Note: the PDK is modified. The flow below ran on IHP SG13G2 with a modified .lib file, in which the cells' delays, pin capacitances and power were randomly rescaled. The results are therefore not those of the original IHP SG13G2. The other PDK files (.lef, .gds, wire RC) are unchanged.

## config.mk

```make
export PLATFORM = ihp-sg13g2
export DESIGN_NAME = mem_store_unit
export DESIGN_NICKNAME = d
export VERILOG_FILES = /design/src/rtl/mem_store_unit_pkg.sv /design/src/rtl/mem_store_unit_aligner.sv /design/src/rtl/mem_store_unit.sv
export SDC_FILE = /design/constraint.sdc
export NUM_CORES = 1
export LEC_CHECK = 0
export BUFFER_PORTS_ARGS = -buffer_cell sg13g2_buf_2
export CAP_MARGIN = 5
export CORE_MARGIN = 24
export CORE_UTILIZATION = 40
export CTS_BUF_LIST = sg13g2_buf_8
export CTS_CLUSTER_DIAMETER = 200
export DETAILED_ROUTE_END_ITERATION = 10
export HOLD_SLACK_MARGIN = 0.08
export LIB_FILES = /design/modified/sg13g2_stdcell_typ_1p20V_25C.lib
export MAX_ROUTING_LAYER = Metal4
export PLACE_DENSITY = 0.68
export SETUP_SLACK_MARGIN = 0.4
export SLEW_MARGIN = 20
export SYNTH_ARGS = -nofsm -noshare
export SYNTH_HDL_FRONTEND = slang
export SYNTH_HIERARCHICAL = 1
export SYNTH_SLANG_ARGS = --single-unit
```

## constraint.sdc

```tcl
create_clock -name clk -period 1.17 [get_ports clk]
set_input_delay 0.117 -clock clk [delete_from_list [all_inputs] [get_ports clk]]
set_output_delay 0.117 -clock clk [all_outputs]
set_load 0.005 [all_outputs]
```

## src/rtl/mem_store_unit_pkg.sv

```systemverilog
// Shared encodings for the memory-stage store unit.
package mem_store_unit_pkg;

    localparam int unsigned XLEN = 32;
    localparam int unsigned BE_W = 4;
    localparam int unsigned ST_W = 3;

    // Store type encodings from the memory-stage decode; 4-7 behave as none.
    typedef enum logic [ST_W-1:0] {
        ST_NONE = 3'd0,
        ST_SW   = 3'd1,
        ST_SH   = 3'd2,
        ST_SB   = 3'd3
    } store_type_e;

    // One-entry write buffer state.
    typedef enum logic {
        S_EMPTY = 1'b0,
        S_FULL  = 1'b1
    } buf_state_e;

    localparam logic [BE_W-1:0] BE_NONE    = 4'b0000;
    localparam logic [BE_W-1:0] BE_WORD    = 4'b1111;
    localparam logic [BE_W-1:0] BE_HALF_LO = 4'b0011;
    localparam logic [BE_W-1:0] BE_HALF_HI = 4'b1100;
    localparam logic [BE_W-1:0] BE_BYTE0   = 4'b0001;

    // Buffered data-memory write request.
    typedef struct packed {
        logic [XLEN-1:0] addr;
        logic [XLEN-1:0] wdata;
        logic [BE_W-1:0] be;
    } dm_req_t;

endpackage

```

## src/rtl/mem_store_unit_aligner.sv

```systemverilog
// Combinational byte-enable / lane replication and misalignment detection.
module store_aligner
    import mem_store_unit_pkg::*;
(
    input  logic [ST_W-1:0] store_type_i,
    input  logic [1:0]      addr_lo_i,
    input  logic [XLEN-1:0] data_i,
    output logic            is_store_o,
    output logic            misalign_o,
    output logic [BE_W-1:0] be_o,
    output logic [XLEN-1:0] wdata_o
);

    // Decode the store width into lanes and alignment status.
    always_comb begin
        is_store_o = 1'b0;
        misalign_o = 1'b0;
        be_o       = BE_NONE;
        wdata_o    = '0;
        case (store_type_i)
            ST_SW: begin
                is_store_o = 1'b1;
                misalign_o = (addr_lo_i != 2'b00);
                be_o       = BE_WORD;
                wdata_o    = data_i;
            end
            ST_SH: begin
                is_store_o = 1'b1;
                misalign_o = addr_lo_i[0];
                be_o       = addr_lo_i[1] ? BE_HALF_HI : BE_HALF_LO;
                wdata_o    = {2{data_i[15:0]}};
            end
            ST_SB: begin
                is_store_o = 1'b1;
                be_o       = BE_W'(BE_BYTE0 << addr_lo_i);
                wdata_o    = {4{data_i[7:0]}};
            end
            default: ;
        endcase
    end

endmodule

```

## src/rtl/mem_store_unit.sv

```systemverilog
// Memory-stage store unit: one-entry write buffer, misalignment exception, completion counter.
module mem_store_unit
    import mem_store_unit_pkg::*;
#(
    parameter int unsigned CNT_W = 16
) (
    input  logic             clk,
    input  logic             reset,
    input  logic             in_valid,
    input  logic [ST_W-1:0]  in_store_type,
    input  logic [XLEN-1:0]  in_addr,
    input  logic [XLEN-1:0]  in_data,
    input  logic [XLEN-1:0]  in_pc,
    output logic             dm_req_valid,
    input  logic             dm_req_ready,
    output logic [XLEN-1:0]  dm_addr,
    output logic [XLEN-1:0]  dm_wdata,
    output logic [BE_W-1:0]  dm_be,
    output logic             stall,
    output logic             misalign_exc,
    output logic [XLEN-1:0]  exc_pc,
    output logic [CNT_W-1:0] store_cnt
);

    buf_state_e       state_q, state_d;
    dm_req_t          req_q, req_d;
    logic             exc_q, exc_d;
    logic [XLEN-1:0]  exc_pc_q, exc_pc_d;
    logic [CNT_W-1:0] cnt_q, cnt_d;

    logic             al_is_store;
    logic             al_misalign;
    logic [BE_W-1:0]  al_be;
    logic [XLEN-1:0]  al_wdata;

    logic             accept;
    logic             complete;

    store_aligner u_aligner (
        .store_type_i (in_store_type),
        .addr_lo_i    (in_addr[1:0]),
        .data_i       (in_data),
        .is_store_o   (al_is_store),
        .misalign_o   (al_misalign),
        .be_o         (al_be),
        .wdata_o      (al_wdata)
    );

    // Handshake: the buffer is busy only while it holds an unaccepted write.
    assign stall    = (state_q == S_FULL) && !dm_req_ready;
    assign complete = (state_q == S_FULL) && dm_req_ready;
    assign accept   = in_valid && al_is_store && !stall;

    // Next-state: reload on aligned acceptance, drain on completion, flag misaligned stores.
    always_comb begin
        state_d  = state_q;
        req_d    = req_q;
        exc_d    = 1'b0;
        exc_pc_d = exc_pc_q;
        cnt_d    = cnt_q;
        if (complete) begin
            state_d = S_EMPTY;
            cnt_d   = cnt_q + CNT_W'(1);
        end
        if (accept) begin
            if (al_misalign) begin
                exc_d    = 1'b1;
                exc_pc_d = in_pc;
            end else begin
                state_d = S_FULL;
                req_d   = '{addr: {in_addr[XLEN-1:2], 2'b00}, wdata: al_wdata, be: al_be};
            end
        end
    end

    // State and output registers.
    always_ff @(posedge clk or negedge reset) begin
        if (!reset) begin
            state_q  <= S_EMPTY;
            req_q    <= '0;
            exc_q    <= 1'b0;
            exc_pc_q <= '0;
            cnt_q    <= '0;
        end else begin
            state_q  <= state_d;
            req_q    <= req_d;
            exc_q    <= exc_d;
            exc_pc_q <= exc_pc_d;
            cnt_q    <= cnt_d;
        end
    end

    assign dm_req_valid = (state_q == S_FULL);
    assign dm_addr      = req_q.addr;
    assign dm_wdata     = req_q.wdata;
    assign dm_be        = req_q.be;
    assign misalign_exc = exc_q;
    assign exc_pc       = exc_pc_q;
    assign store_cnt    = cnt_q;

endmodule

```

## ihp-sg13g2_excerpts/config.mk

```make
# Some lines of ihp-sg13g2/config.mk
# A value set with ?= is a default, which the design's own settings replace.
export DONT_USE_CELLS += \
sg13g2_lgcp_1 \
sg13g2_sighold \
sg13g2_slgcp_1 \
sg13g2_dfrbp_2
export IO_PLACER_V ?= Metal2
export IO_PLACER_H ?= Metal3
export CORE_MARGIN ?= 17.5
export PLACE_DENSITY ?= 0.65
export MIN_ROUTING_LAYER    ?= Metal2
export MAX_ROUTING_LAYER    ?= Metal5
```

## ihp-sg13g2_excerpts/tech.lef

```lef
# Some lines of ihp-sg13g2/lef/sg13g2_tech.lef
LAYER Metal1
  TYPE ROUTING ;
  DIRECTION HORIZONTAL ;
  PITCH 0.42 ;
  WIDTH 0.16 ;
END Metal1
LAYER Metal2
  TYPE ROUTING ;
  DIRECTION VERTICAL ;
  PITCH 0.48 ;
  WIDTH 0.20 ;
END Metal2
LAYER Metal3
  TYPE ROUTING ;
  DIRECTION HORIZONTAL ;
  PITCH 0.42 ;
  WIDTH 0.20 ;
END Metal3
LAYER Metal4
  TYPE ROUTING ;
  DIRECTION VERTICAL ;
  PITCH 0.48 ;
  WIDTH 0.20 ;
END Metal4
LAYER Metal5
  TYPE ROUTING ;
  DIRECTION HORIZONTAL ;
  PITCH 0.42 ;
  WIDTH 0.20 ;
END Metal5
# Some lines of ihp-sg13g2/lef/sg13g2_stdcell.lef
SITE CoreSite
  CLASS CORE ;
  SIZE 0.48 BY 3.78 ;
END CoreSite
```

## ihp-sg13g2_excerpts/setRC.tcl

```tcl
# Some lines of ihp-sg13g2/setRC.tcl
# Resistance in kohm and capacitance in pF, per um of wire. Final timing uses extracted values instead.
set_layer_rc -layer Metal2 -resistance 2.53519E-03 -capacitance 1.69121E-04
set_layer_rc -layer Metal3 -resistance 1.54329E-03 -capacitance 1.82832E-04
set_layer_rc -layer Metal4 -resistance 6.31424E-04 -capacitance 1.66454E-04
set_layer_rc -layer Metal5 -resistance 6.84051E-04 -capacitance 8.57431E-05
set_wire_rc -signal -resistance 2.07259E-03 -capacitance 1.73072E-04
set_wire_rc -clock -resistance 2.48603E-03 -capacitance 1.44812E-04
```

## ihp-sg13g2_excerpts/modified/cells.lib

```liberty
/* modified .lib: these are not the original PDK's values */
/* An excerpt, not the whole library; the values are the modified ones that the flow read. Cells:
   for some kinds of gate, the type with the most instances after synthesis. Some cells of the worst
   setup path after layout are included. Delay tables are given for some arcs of that path, cut to
   the rows and columns near its slews and loads. Of an arc's conditions, only those that set its
   delay on the path are kept. The other tables are samples, cut to their first index points. Other
   cells, attributes and tables are omitted. */
/* /design/modified/sg13g2_stdcell_typ_1p20V_25C.lib (modified) */
library (sg13g2_stdcell_typ_1p20V_25C) {
  delay_model : table_lookup;
  capacitive_load_unit (1,pf);
  leakage_power_unit : "1pW";
  time_unit : "1ns";
  voltage_unit : "1V";
  nom_voltage : 1.2;
  power_lut_template (POWER_7x7ds1) {
    variable_1 : input_transition_time;
    variable_2 : total_output_net_capacitance;
  }
  lu_table_template (TIMING_DELAY_7x7ds1) {
    variable_1 : input_net_transition;
    variable_2 : total_output_net_capacitance;
  }
  power_lut_template (passive_POWER_7x1ds1) {
    variable_1 : input_transition_time;
  }
  cell (sg13g2_a22oi_1) {
    area : 10.8486;
    cell_leakage_power : 86.0963;
    pin (Y) {
      direction : "output";
      function : "!((A1*A2)+(B1*B2))";
      max_capacitance : 0.3;
      timing () {
        related_pin : "A1";
        timing_sense : negative_unate;
        timing_type : combinational;
        cell_rise (TIMING_DELAY_7x7ds1) {
          index_1 ("0.0186, 0.0966");
          index_2 ("0.001, 0.0234");
          values ( \
            "0.052453, 0.179983", \
            "0.0795672, 0.21229" \
          );
        }
      }
      internal_power () {
        related_pin : "B2";
        rise_power (POWER_7x7ds1) {
          index_1 ("0.0186, 0.0966, 0.174");
          index_2 ("0.001, 0.0234, 0.039");
          values ( \
            "0.00450715, 0.00493275, 0.00491221", \
            "0.00404592, 0.00453891, 0.00464414", \
            "0.0041372, 0.0045051, 0.00449024" \
          );
        }
      }
    }
    pin (A1) {
      direction : "input";
      capacitance : 0.00307257;
    }
    pin (A2) {
      direction : "input";
      capacitance : 0.00306473;
    }
    pin (B1) {
      direction : "input";
      capacitance : 0.00300749;
    }
    pin (B2) {
      direction : "input";
      capacitance : 0.00298524;
    }
  }
  cell (sg13g2_and2_1) {
    area : 9.072;
    cell_leakage_power : 107.336;
    pin (X) {
      direction : "output";
      function : "(A*B)";
      max_capacitance : 0.3;
      timing () {
        related_pin : "A";
        timing_sense : positive_unate;
        timing_type : combinational;
        cell_rise (TIMING_DELAY_7x7ds1) {
          index_1 ("0.0186, 0.0966");
          index_2 ("0.001, 0.0234, 0.039");
          values ( \
            "0.052375, 0.106715, 0.14124", \
            "0.0778049, 0.132914, 0.167379" \
          );
        }
      }
    }
    pin (A) {
      direction : "input";
      capacitance : 0.00167809;
    }
    pin (B) {
      direction : "input";
      capacitance : 0.00167384;
    }
  }
  cell (sg13g2_buf_1) {
    area : 7.2576;
    cell_leakage_power : 91.5631;
    pin (X) {
      direction : "output";
      function : "A";
      max_capacitance : 0.3;
    }
    pin (A) {
      direction : "input";
      capacitance : 0.00194652;
    }
  }
  cell (sg13g2_buf_2) {
    area : 9.072;
    pin (X) {
      direction : "output";
      function : "A";
      max_capacitance : 0.6;
      timing () {
        related_pin : "A";
        timing_sense : positive_unate;
        timing_type : combinational;
        cell_rise (TIMING_DELAY_7x7ds1) {
          index_1 ("0.0186, 0.0966");
          index_2 ("0.001, 0.0468, 0.078");
          values ( \
            "0.0370051, 0.0832933, 0.112178", \
            "0.0617155, 0.108717, 0.13757" \
          );
        }
        cell_fall (TIMING_DELAY_7x7ds1) {
          index_1 ("0.0186, 0.0966");
          index_2 ("0.001, 0.0468, 0.078");
          values ( \
            "0.0402915, 0.0808949, 0.104086", \
            "0.0642369, 0.105698, 0.128946" \
          );
        }
      }
    }
    pin (A) {
      direction : "input";
      capacitance : 0.00225256;
    }
  }
  cell (sg13g2_dfrbpq_1) {
    area : 48.9888;
    cell_leakage_power : 418.623;
    pin (Q) {
      direction : "output";
      function : "IQ";
      max_capacitance : 0.3;
    }
    pin (CLK) {
      direction : "input";
      capacitance : 0.0026312;
      internal_power () {
        rise_power (passive_POWER_7x1ds1) {
          index_1 ("0.0186, 0.0966");
          values ( \
            "0.0135876, 0.0131124" \
          );
        }
      }
    }
    pin (D) {
      direction : "input";
      capacitance : 0.00134864;
    }
    pin (RESET_B) {
      direction : "input";
      capacitance : 0.00483233;
    }
    ff (IQ,IQN) {
      clear : "RESET_B'";
      clocked_on : "CLK";
      next_state : "D";
    }
  }
  cell (sg13g2_dfrbpq_2) {
    area : 50.8032;
    pin (Q) {
      direction : "output";
      function : "IQ";
      max_capacitance : 0.6;
      timing () {
        related_pin : "CLK";
        timing_sense : non_unate;
        timing_type : rising_edge;
        cell_rise (TIMING_DELAY_7x7ds1) {
          index_1 ("0.0186, 0.0966");
          index_2 ("0.001, 0.0468");
          values ( \
            "0.192601, 0.275132", \
            "0.235782, 0.318303" \
          );
        }
      }
    }
    pin (CLK) {
      direction : "input";
      capacitance : 0.00264011;
    }
    pin (D) {
      direction : "input";
      capacitance : 0.00135212;
    }
    pin (RESET_B) {
      direction : "input";
      capacitance : 0.00487418;
    }
    ff (IQ,IQN) {
      clear : "RESET_B'";
      clocked_on : "CLK";
      next_state : "D";
    }
  }
  cell (sg13g2_inv_1) {
    area : 5.4432;
    cell_leakage_power : 47.8824;
    pin (Y) {
      direction : "output";
      function : "!(A)";
      max_capacitance : 0.3;
      timing () {
        related_pin : "A";
        timing_sense : negative_unate;
        timing_type : combinational;
        cell_rise (TIMING_DELAY_7x7ds1) {
          index_1 ("0.0186, 0.0966, 0.174");
          index_2 ("0.001, 0.0234, 0.039");
          values ( \
            "0.0150122, 0.0619747, 0.09354", \
            "0.0290784, 0.0929867, 0.12581", \
            "0.0361053, 0.117552, 0.154203" \
          );
        }
      }
    }
    pin (A) {
      direction : "input";
      capacitance : 0.00194987;
    }
  }
  cell (sg13g2_mux2_1) {
    area : 18.144;
    cell_leakage_power : 137.95;
    pin (X) {
      direction : "output";
      function : "(!S*A0)+(S*A1)";
      max_capacitance : 0.3;
      timing () {
        related_pin : "A0";
        timing_sense : positive_unate;
        timing_type : combinational;
        cell_rise (TIMING_DELAY_7x7ds1) {
          index_1 ("0.0186, 0.0966");
          index_2 ("0.001, 0.0234");
          values ( \
            "0.0528785, 0.100146", \
            "0.0766482, 0.124138" \
          );
        }
      }
      internal_power () {
        related_pin : "S";
        rise_power (POWER_7x7ds1) {
          index_1 ("0.0186, 0.0966");
          index_2 ("0.001, 0.0234, 0.039");
          values ( \
            "0.0124352, 0.0129566, 0.0129943", \
            "0.01231, 0.012805, 0.012885" \
          );
        }
      }
    }
    pin (A0) {
      direction : "input";
      capacitance : 0.00214102;
    }
    pin (A1) {
      direction : "input";
      capacitance : 0.00222115;
    }
    pin (S) {
      direction : "input";
      capacitance : 0.00388874;
    }
  }
  cell (sg13g2_nand3_1) {
    area : 9.072;
    pin (Y) {
      direction : "output";
      function : "!(A*B*C)";
      max_capacitance : 0.3;
      timing () {
        related_pin : "A";
        timing_sense : negative_unate;
        timing_type : combinational;
        cell_fall (TIMING_DELAY_7x7ds1) {
          index_1 ("0.0186, 0.0966, 0.174");
          index_2 ("0.001, 0.0234, 0.039");
          values ( \
            "0.0360223, 0.147799, 0.224111", \
            "0.0569249, 0.178006, 0.254753", \
            "0.0702192, 0.20691, 0.285175" \
          );
        }
      }
    }
    pin (A) {
      direction : "input";
      capacitance : 0.00285097;
    }
    pin (B) {
      direction : "input";
      capacitance : 0.0029794;
    }
    pin (C) {
      direction : "input";
      capacitance : 0.00294938;
    }
  }
  cell (sg13g2_nand4_1) {
    area : 10.8864;
    cell_leakage_power : 50.3645;
    pin (Y) {
      direction : "output";
      function : "!(A*B*C*D)";
      max_capacitance : 0.3;
    }
    pin (A) {
      direction : "input";
      capacitance : 0.00284232;
    }
    pin (B) {
      direction : "input";
      capacitance : 0.00298024;
    }
    pin (C) {
      direction : "input";
      capacitance : 0.00299878;
    }
    pin (D) {
      direction : "input";
      capacitance : 0.00296935;
    }
  }
  cell (sg13g2_nor2_2) {
    area : 10.8864;
    cell_leakage_power : 162.544;
    pin (Y) {
      direction : "output";
      function : "!(A+B)";
      max_capacitance : 0.3;
    }
    pin (A) {
      direction : "input";
      capacitance : 0.00412036;
    }
    pin (B) {
      direction : "input";
      capacitance : 0.00397907;
    }
  }
  cell (sg13g2_nor4_2) {
    area : 21.7728;
    pin (Y) {
      direction : "output";
      function : "!(A+B+C+D)";
      max_capacitance : 0.6;
      timing () {
        related_pin : "A";
        timing_sense : negative_unate;
        timing_type : combinational;
        cell_rise (TIMING_DELAY_7x7ds1) {
          index_1 ("0.0186, 0.0966");
          index_2 ("0.001, 0.0468, 0.078");
          values ( \
            "0.110092, 0.382253, 0.564789", \
            "0.135293, 0.407999, 0.59119" \
          );
        }
      }
    }
    pin (A) {
      direction : "input";
      capacitance : 0.0040888;
    }
    pin (B) {
      direction : "input";
      capacitance : 0.00405918;
    }
    pin (C) {
      direction : "input";
      capacitance : 0.00402716;
    }
    pin (D) {
      direction : "input";
      capacitance : 0.00392912;
    }
  }
  cell (sg13g2_o21ai_1) {
    area : 9.072;
    cell_leakage_power : 130.439;
    pin (Y) {
      direction : "output";
      function : "!((A1+A2)*B1)";
      max_capacitance : 0.3;
      timing () {
        related_pin : "A1";
        timing_sense : negative_unate;
        timing_type : combinational;
        cell_rise (TIMING_DELAY_7x7ds1) {
          index_1 ("0.0186, 0.0966, 0.174");
          index_2 ("0.001, 0.0234, 0.039");
          values ( \
            "0.0641678, 0.214682, 0.317745", \
            "0.0915344, 0.245791, 0.349125", \
            "0.109329, 0.272414, 0.376127" \
          );
        }
      }
    }
    pin (A1) {
      direction : "input";
      capacitance : 0.00256238;
    }
    pin (A2) {
      direction : "input";
      capacitance : 0.00253886;
    }
    pin (B1) {
      direction : "input";
      capacitance : 0.00243932;
    }
  }
  cell (sg13g2_tielo) {
    area : 7.2576;
    cell_leakage_power : 60.7404;
    pin (L_LO) {
      direction : "output";
      function : "0";
    }
  }
  cell (sg13g2_xnor2_1) {
    area : 14.5152;
    cell_leakage_power : 122.703;
    pin (Y) {
      direction : "output";
      function : "!(A^B)";
      max_capacitance : 0.3;
      timing () {
        related_pin : "B";
        timing_sense : positive_unate;
        timing_type : combinational;
        when : "A";
        cell_fall (TIMING_DELAY_7x7ds1) {
          index_1 ("0.0186, 0.0966, 0.174");
          index_2 ("0.001, 0.0234");
          values ( \
            "0.0769757, 0.174613", \
            "0.111235, 0.211454", \
            "0.13348, 0.234938" \
          );
        }
      }
    }
    pin (A) {
      direction : "input";
      capacitance : 0.00539692;
    }
    pin (B) {
      direction : "input";
      capacitance : 0.00488478;
    }
  }
}
```

Results with the modified .lib:
---- Use of the excerpt's cells after synthesis ----
cells by type
  cell              count  area (µm²)
  dfrbpq_1          116    5682.7
  mux2_1            106    1923.3
  a22oi_1           24     260.4
  nor2_2            17     185.1
  buf_1             15     108.9
  xnor2_1           11     159.7
  and2_1            9      81.6
  nand4_1           7      76.2
  nand3_1           7      63.5
  inv_1             5      27.2
  o21ai_1           3      27.2
  nor4_2            1      21.8
  buf_2             1      9.1
  tielo             1      7.3
  other types (14)  42     504.4
  all cells         365    9138.2

---- Slew, load and delay along the final worst setup path ----
Loads are pin plus wire capacitance. Wire resistance can move a delay away from a plain table lookup.
start of the path
  kind .................................... reg-to-reg
  clock arrival at the launching flip-flop .. 0.1699 ns
arcs
  cell      timing arc  edge in and out  wire delay to the input (ns)  slew at the input (ns)  output load (pF)  cell delay (ns)  output arrival (ns)
  dfrbpq_2  CLK -> Q    rise -> rise     0.0000                        0.0146                  0.0083            0.2035           0.3734
  nand4_1   C -> Y      rise -> fall     0.0001                        0.0366                  0.0032            0.0841           0.4575
  buf_2     A -> X      fall -> fall     0.0000                        0.0623                  0.0126            0.0640           0.5215
  nor4_2    A -> Y      fall -> rise     0.0002                        0.0215                  0.0029            0.1222           0.6440
  buf_2     A -> X      rise -> rise     0.0000                        0.0906                  0.0135            0.0725           0.7165
  buf_1     A -> X      rise -> rise     0.0001                        0.0266                  0.0050            0.0427           0.7593
  nand3_1   A -> Y      rise -> fall     0.0001                        0.0196                  0.0106            0.0840           0.8434
  xnor2_1   B -> Y      fall -> fall     0.0001                        0.0947                  0.0035            0.1217           0.9652
at the end point
  arrival ................................. 0.9653 ns
  data required time ...................... 1.1997 ns
  setup slack ............................. 0.2344 ns

Results with the modified .lib:
==> flow_summary.json <==
{
  "start_util_pct": 41.1,
  "yosysTopAreaCellShare_pct": 62.2,
  "relSlewSlack_pct": 93.5,
  "busiest_layer": "Metal2",
  "drtAntennaViolNets": 0,
  "hold_path.class": "in2reg",
  "dieArea_um2": 39700,
  "setup-violations-final": 0,
  "synth_comb_area_leader": "multiplexers",
  "period_share_pct": 80.0,
  "slew_violations": 0,
  "max_freq_mhz": 1070,
  "holdPathEnd": "dm_addr[2]",
  "skew_ns": 0.00833,
  "metal2_usage_pct": 19.9,
  "portBuffers": 219,
  "grtUsagemetal3_pct": 13.4,
  "final_net_count": 868,
  "drv_fanout": 1,
  "path_max_fanout": 3,
  "gp_congestion": 0.787,
  "rr_endpoint": "store_cnt[14]",
  "seq_area_frac_synth_pct": 62.2,
  "synthTopCellsByCount": "dfrbpq_1 (116), mux2_1 (106), a22oi_1 (24), nor2_2 (17), buf_1 (15)",
  "dp_hpwl_um": 18800,
  "finalWorstSetupSlack_ns": 0.234,
  "synth.avg_cell_area_um2": 25.0,
  "rsz0062_at_grt": "true",
  "ys.flop_type": "dfrbpq_1",
  "tns_ns": 0,
  "hold-path-cell-count": 2,
  "num_antenna_cells": 0,
  "cts_max_level": 5,
  "drive_gt1_share_pct": 45.2,
  "area_growth_pct": 57.7,
  "dr_total_vias": 4274,
  "max_cap_viol_count": 0,
  "yosysTopAreaCell": "dfrbpq_1",
  "report.power.total_mw": 16.3,
  "place_ws_ns": 0.132,
  "reg2reg_depth": 7,
  "worst_pin_slew_ns": 0.163,
  "cts_buffers": 49,
  "synth_xor_area_share_pct": 2.54,
  "grt.total_usage_pct": 11.3,
  "synth.distinct_cells": 28,
  "drcViolationCount": 0,
  "grt_remaining_overflow": 0,
  "io_pins": 222,
  "post-route-min-period_ns": 0.936,
  "p_per_area_nw_per_um2": 1130,
  "ff2ff_setup_slack_ns": 0.23,
  "synthTopCellsByArea": "dfrbpq_1 (62%), mux2_1 (21%), a22oi_1 (2.8%)",
  "whs_ns": 0.0893,
  "viasPerCell": 5.51,
  "cts_tree": "done",
  "cts_buffer_depth": 3,
  "status": "finished, violations left",
  "routed_wl_um": 26300,
  "grt_first_pass_wirelength_um": 35500,
  "worstSkewPairLatency_ns": 0.18,
  "taps": 0,
  "synth_area_um2": 9140,
  "crit_arrival_ns": 0.97,
  "clockRootBuffer": "buf_8",
  "synthSimpleGateAreaFrac_pct": 6.75,
  "end_kind": "register",
  "grt_max_degree": 17,
  "dieHeight_um": 199,
  "wl_per_cell_um": 34.0,
  "power.leakage_nw": 619,
  "r2r-start": "store_cnt[0]",
  "drt_iter0_markers": 226,
  "firstDrtPassIters": 4,
  "grt_pass1_vias": 4546,
  "core_um2": 22200,
  "holdCritStartpoint": "in_addr[2]",
  "grt_util_metal4_pct": 0.0901,
  "cts.sinks": 116,
  "synth.most_common_cell": "dfrbpq_1",
  "path_class": "reg2reg",
  "finalHoldViolCount": 0,
  "peakVddDrop_mv": 20.8,
  "critPathLaunchType": "register",
  "synth_mux_area_share_pct": 21.0,
  "rows": 39,
  "yosys_warnings": 4,
  "antenna_found_initial": 0,
  "synth_cells": 365,
  "violations": "fanout limit",
  "required_ns": 1.20,
  "die_w_um": 199,
  "cts.clk_slew.worst_paths_ns": 0.02,
  "ys_seq_elements": 116,
  "synth-compound-area-share_pct": 3.74
}
[state kept, by name, summed over array words and instances (netlist names)]
| name | flops |
|---|---|
| dm_wdata | 32 |
| exc_pc | 32 |
| dm_addr | 30 |
| store_cnt | 16 |
| dm_be | 4 |
| dm_req_valid | 1 |
| misalign_exc | 1 |
[logic make-up after synthesis]
kind of cell	count (synthesis)
AOI/OAI and AO/OA	32
DFF	116
buffers and inverters	29
xor gates and xnor gates	16
other	1
muxes	106
and+or+nand+nor	65
[critical path, cell delays in order, from the launching register on]
cell and delay (ns):
dfrbpq_2 0.20, nand4_1 0.08, buf_2 0.06, nor4_2 0.12, buf_2 0.07, buf_1 0.04, nand3_1 0.08, xnor2_1 0.12
[power by group]
part,switching (mW),internal (mW)
combinational,0.728,1.67
clock,1.32,4.29
sequential,0.285,7.96
total,2.34,13.9
[area by class of cell]
type	count	area, um^2
sequential	116	5700
multi-input combinational	219	3150
fill	991	7810
inverter	6	38.1
clock inverter	12	65.3
clock buffer	49	1160
timing repair buffer	371	4290
tie	2	14.5
[layout by cell type, fill, tap and decap left out, drive strengths merged, types with 5 or more instances in the layout]
master       instances
a22oi               24
and2                 9
buf                370
dfrbpq             116
dlygate4sd3         50
inv                 18
mux2               106
nand2                6
nand3                7
nand4                7
nor2                29
xnor2               11
xor2                 5
[how the worst max path moves through the flow]
stage                startpoint       endpoint  slack (ns)  cells after the start
2_1_floorplan      dm_req_valid  store_cnt[15]        0.21                      4
3_3_place_gp   in_store_type[0]    dm_addr[14]        0.16                      9
3_5_place_dp   in_store_type[0]   dm_wdata[21]        0.13                      9
4_1_cts            store_cnt[5]  store_cnt[15]        0.28                      5
5_1_grt            store_cnt[0]  store_cnt[14]        0.18                      7
6_report           store_cnt[0]  store_cnt[14]        0.23                      7
[metrics by stage]
step | cell area, um^2 | utilization [%] | instances
after floorplan | 9410 | - | 366
after global placement | 11300 | 51.0 | 627
after detailed placement | 11300 | 51.0 | 627
after CTS | 13700 | 61.8 | 747
after global routing | 14400 | 64.9 | 775
final | 14400 | 64.9 | 775
[layer usage]
layer / vias up / part of all wire (%) / routed length [um]
Metal1: 2199 / - / -
Metal2: 2000 / 54 / 14200
Metal3: 75 / 45 / 11700
Metal4: 0 / 1.7 / 435
Metal5: - / 0 / 0
[timing repair]
| action | CTS | global route |
|---|---|---|
| endpoints found under the hold margin | 31 | 19 |
| resized for setup | 74 | 28 |
| pin swaps | 17 | 11 |
| setup endpoints to repair | 111 | 114 |
| setup buffers | 28 | 9 |
| hold buffers | 31 | 19 |
Note: power is estimated with default switching activity, not from simulation.
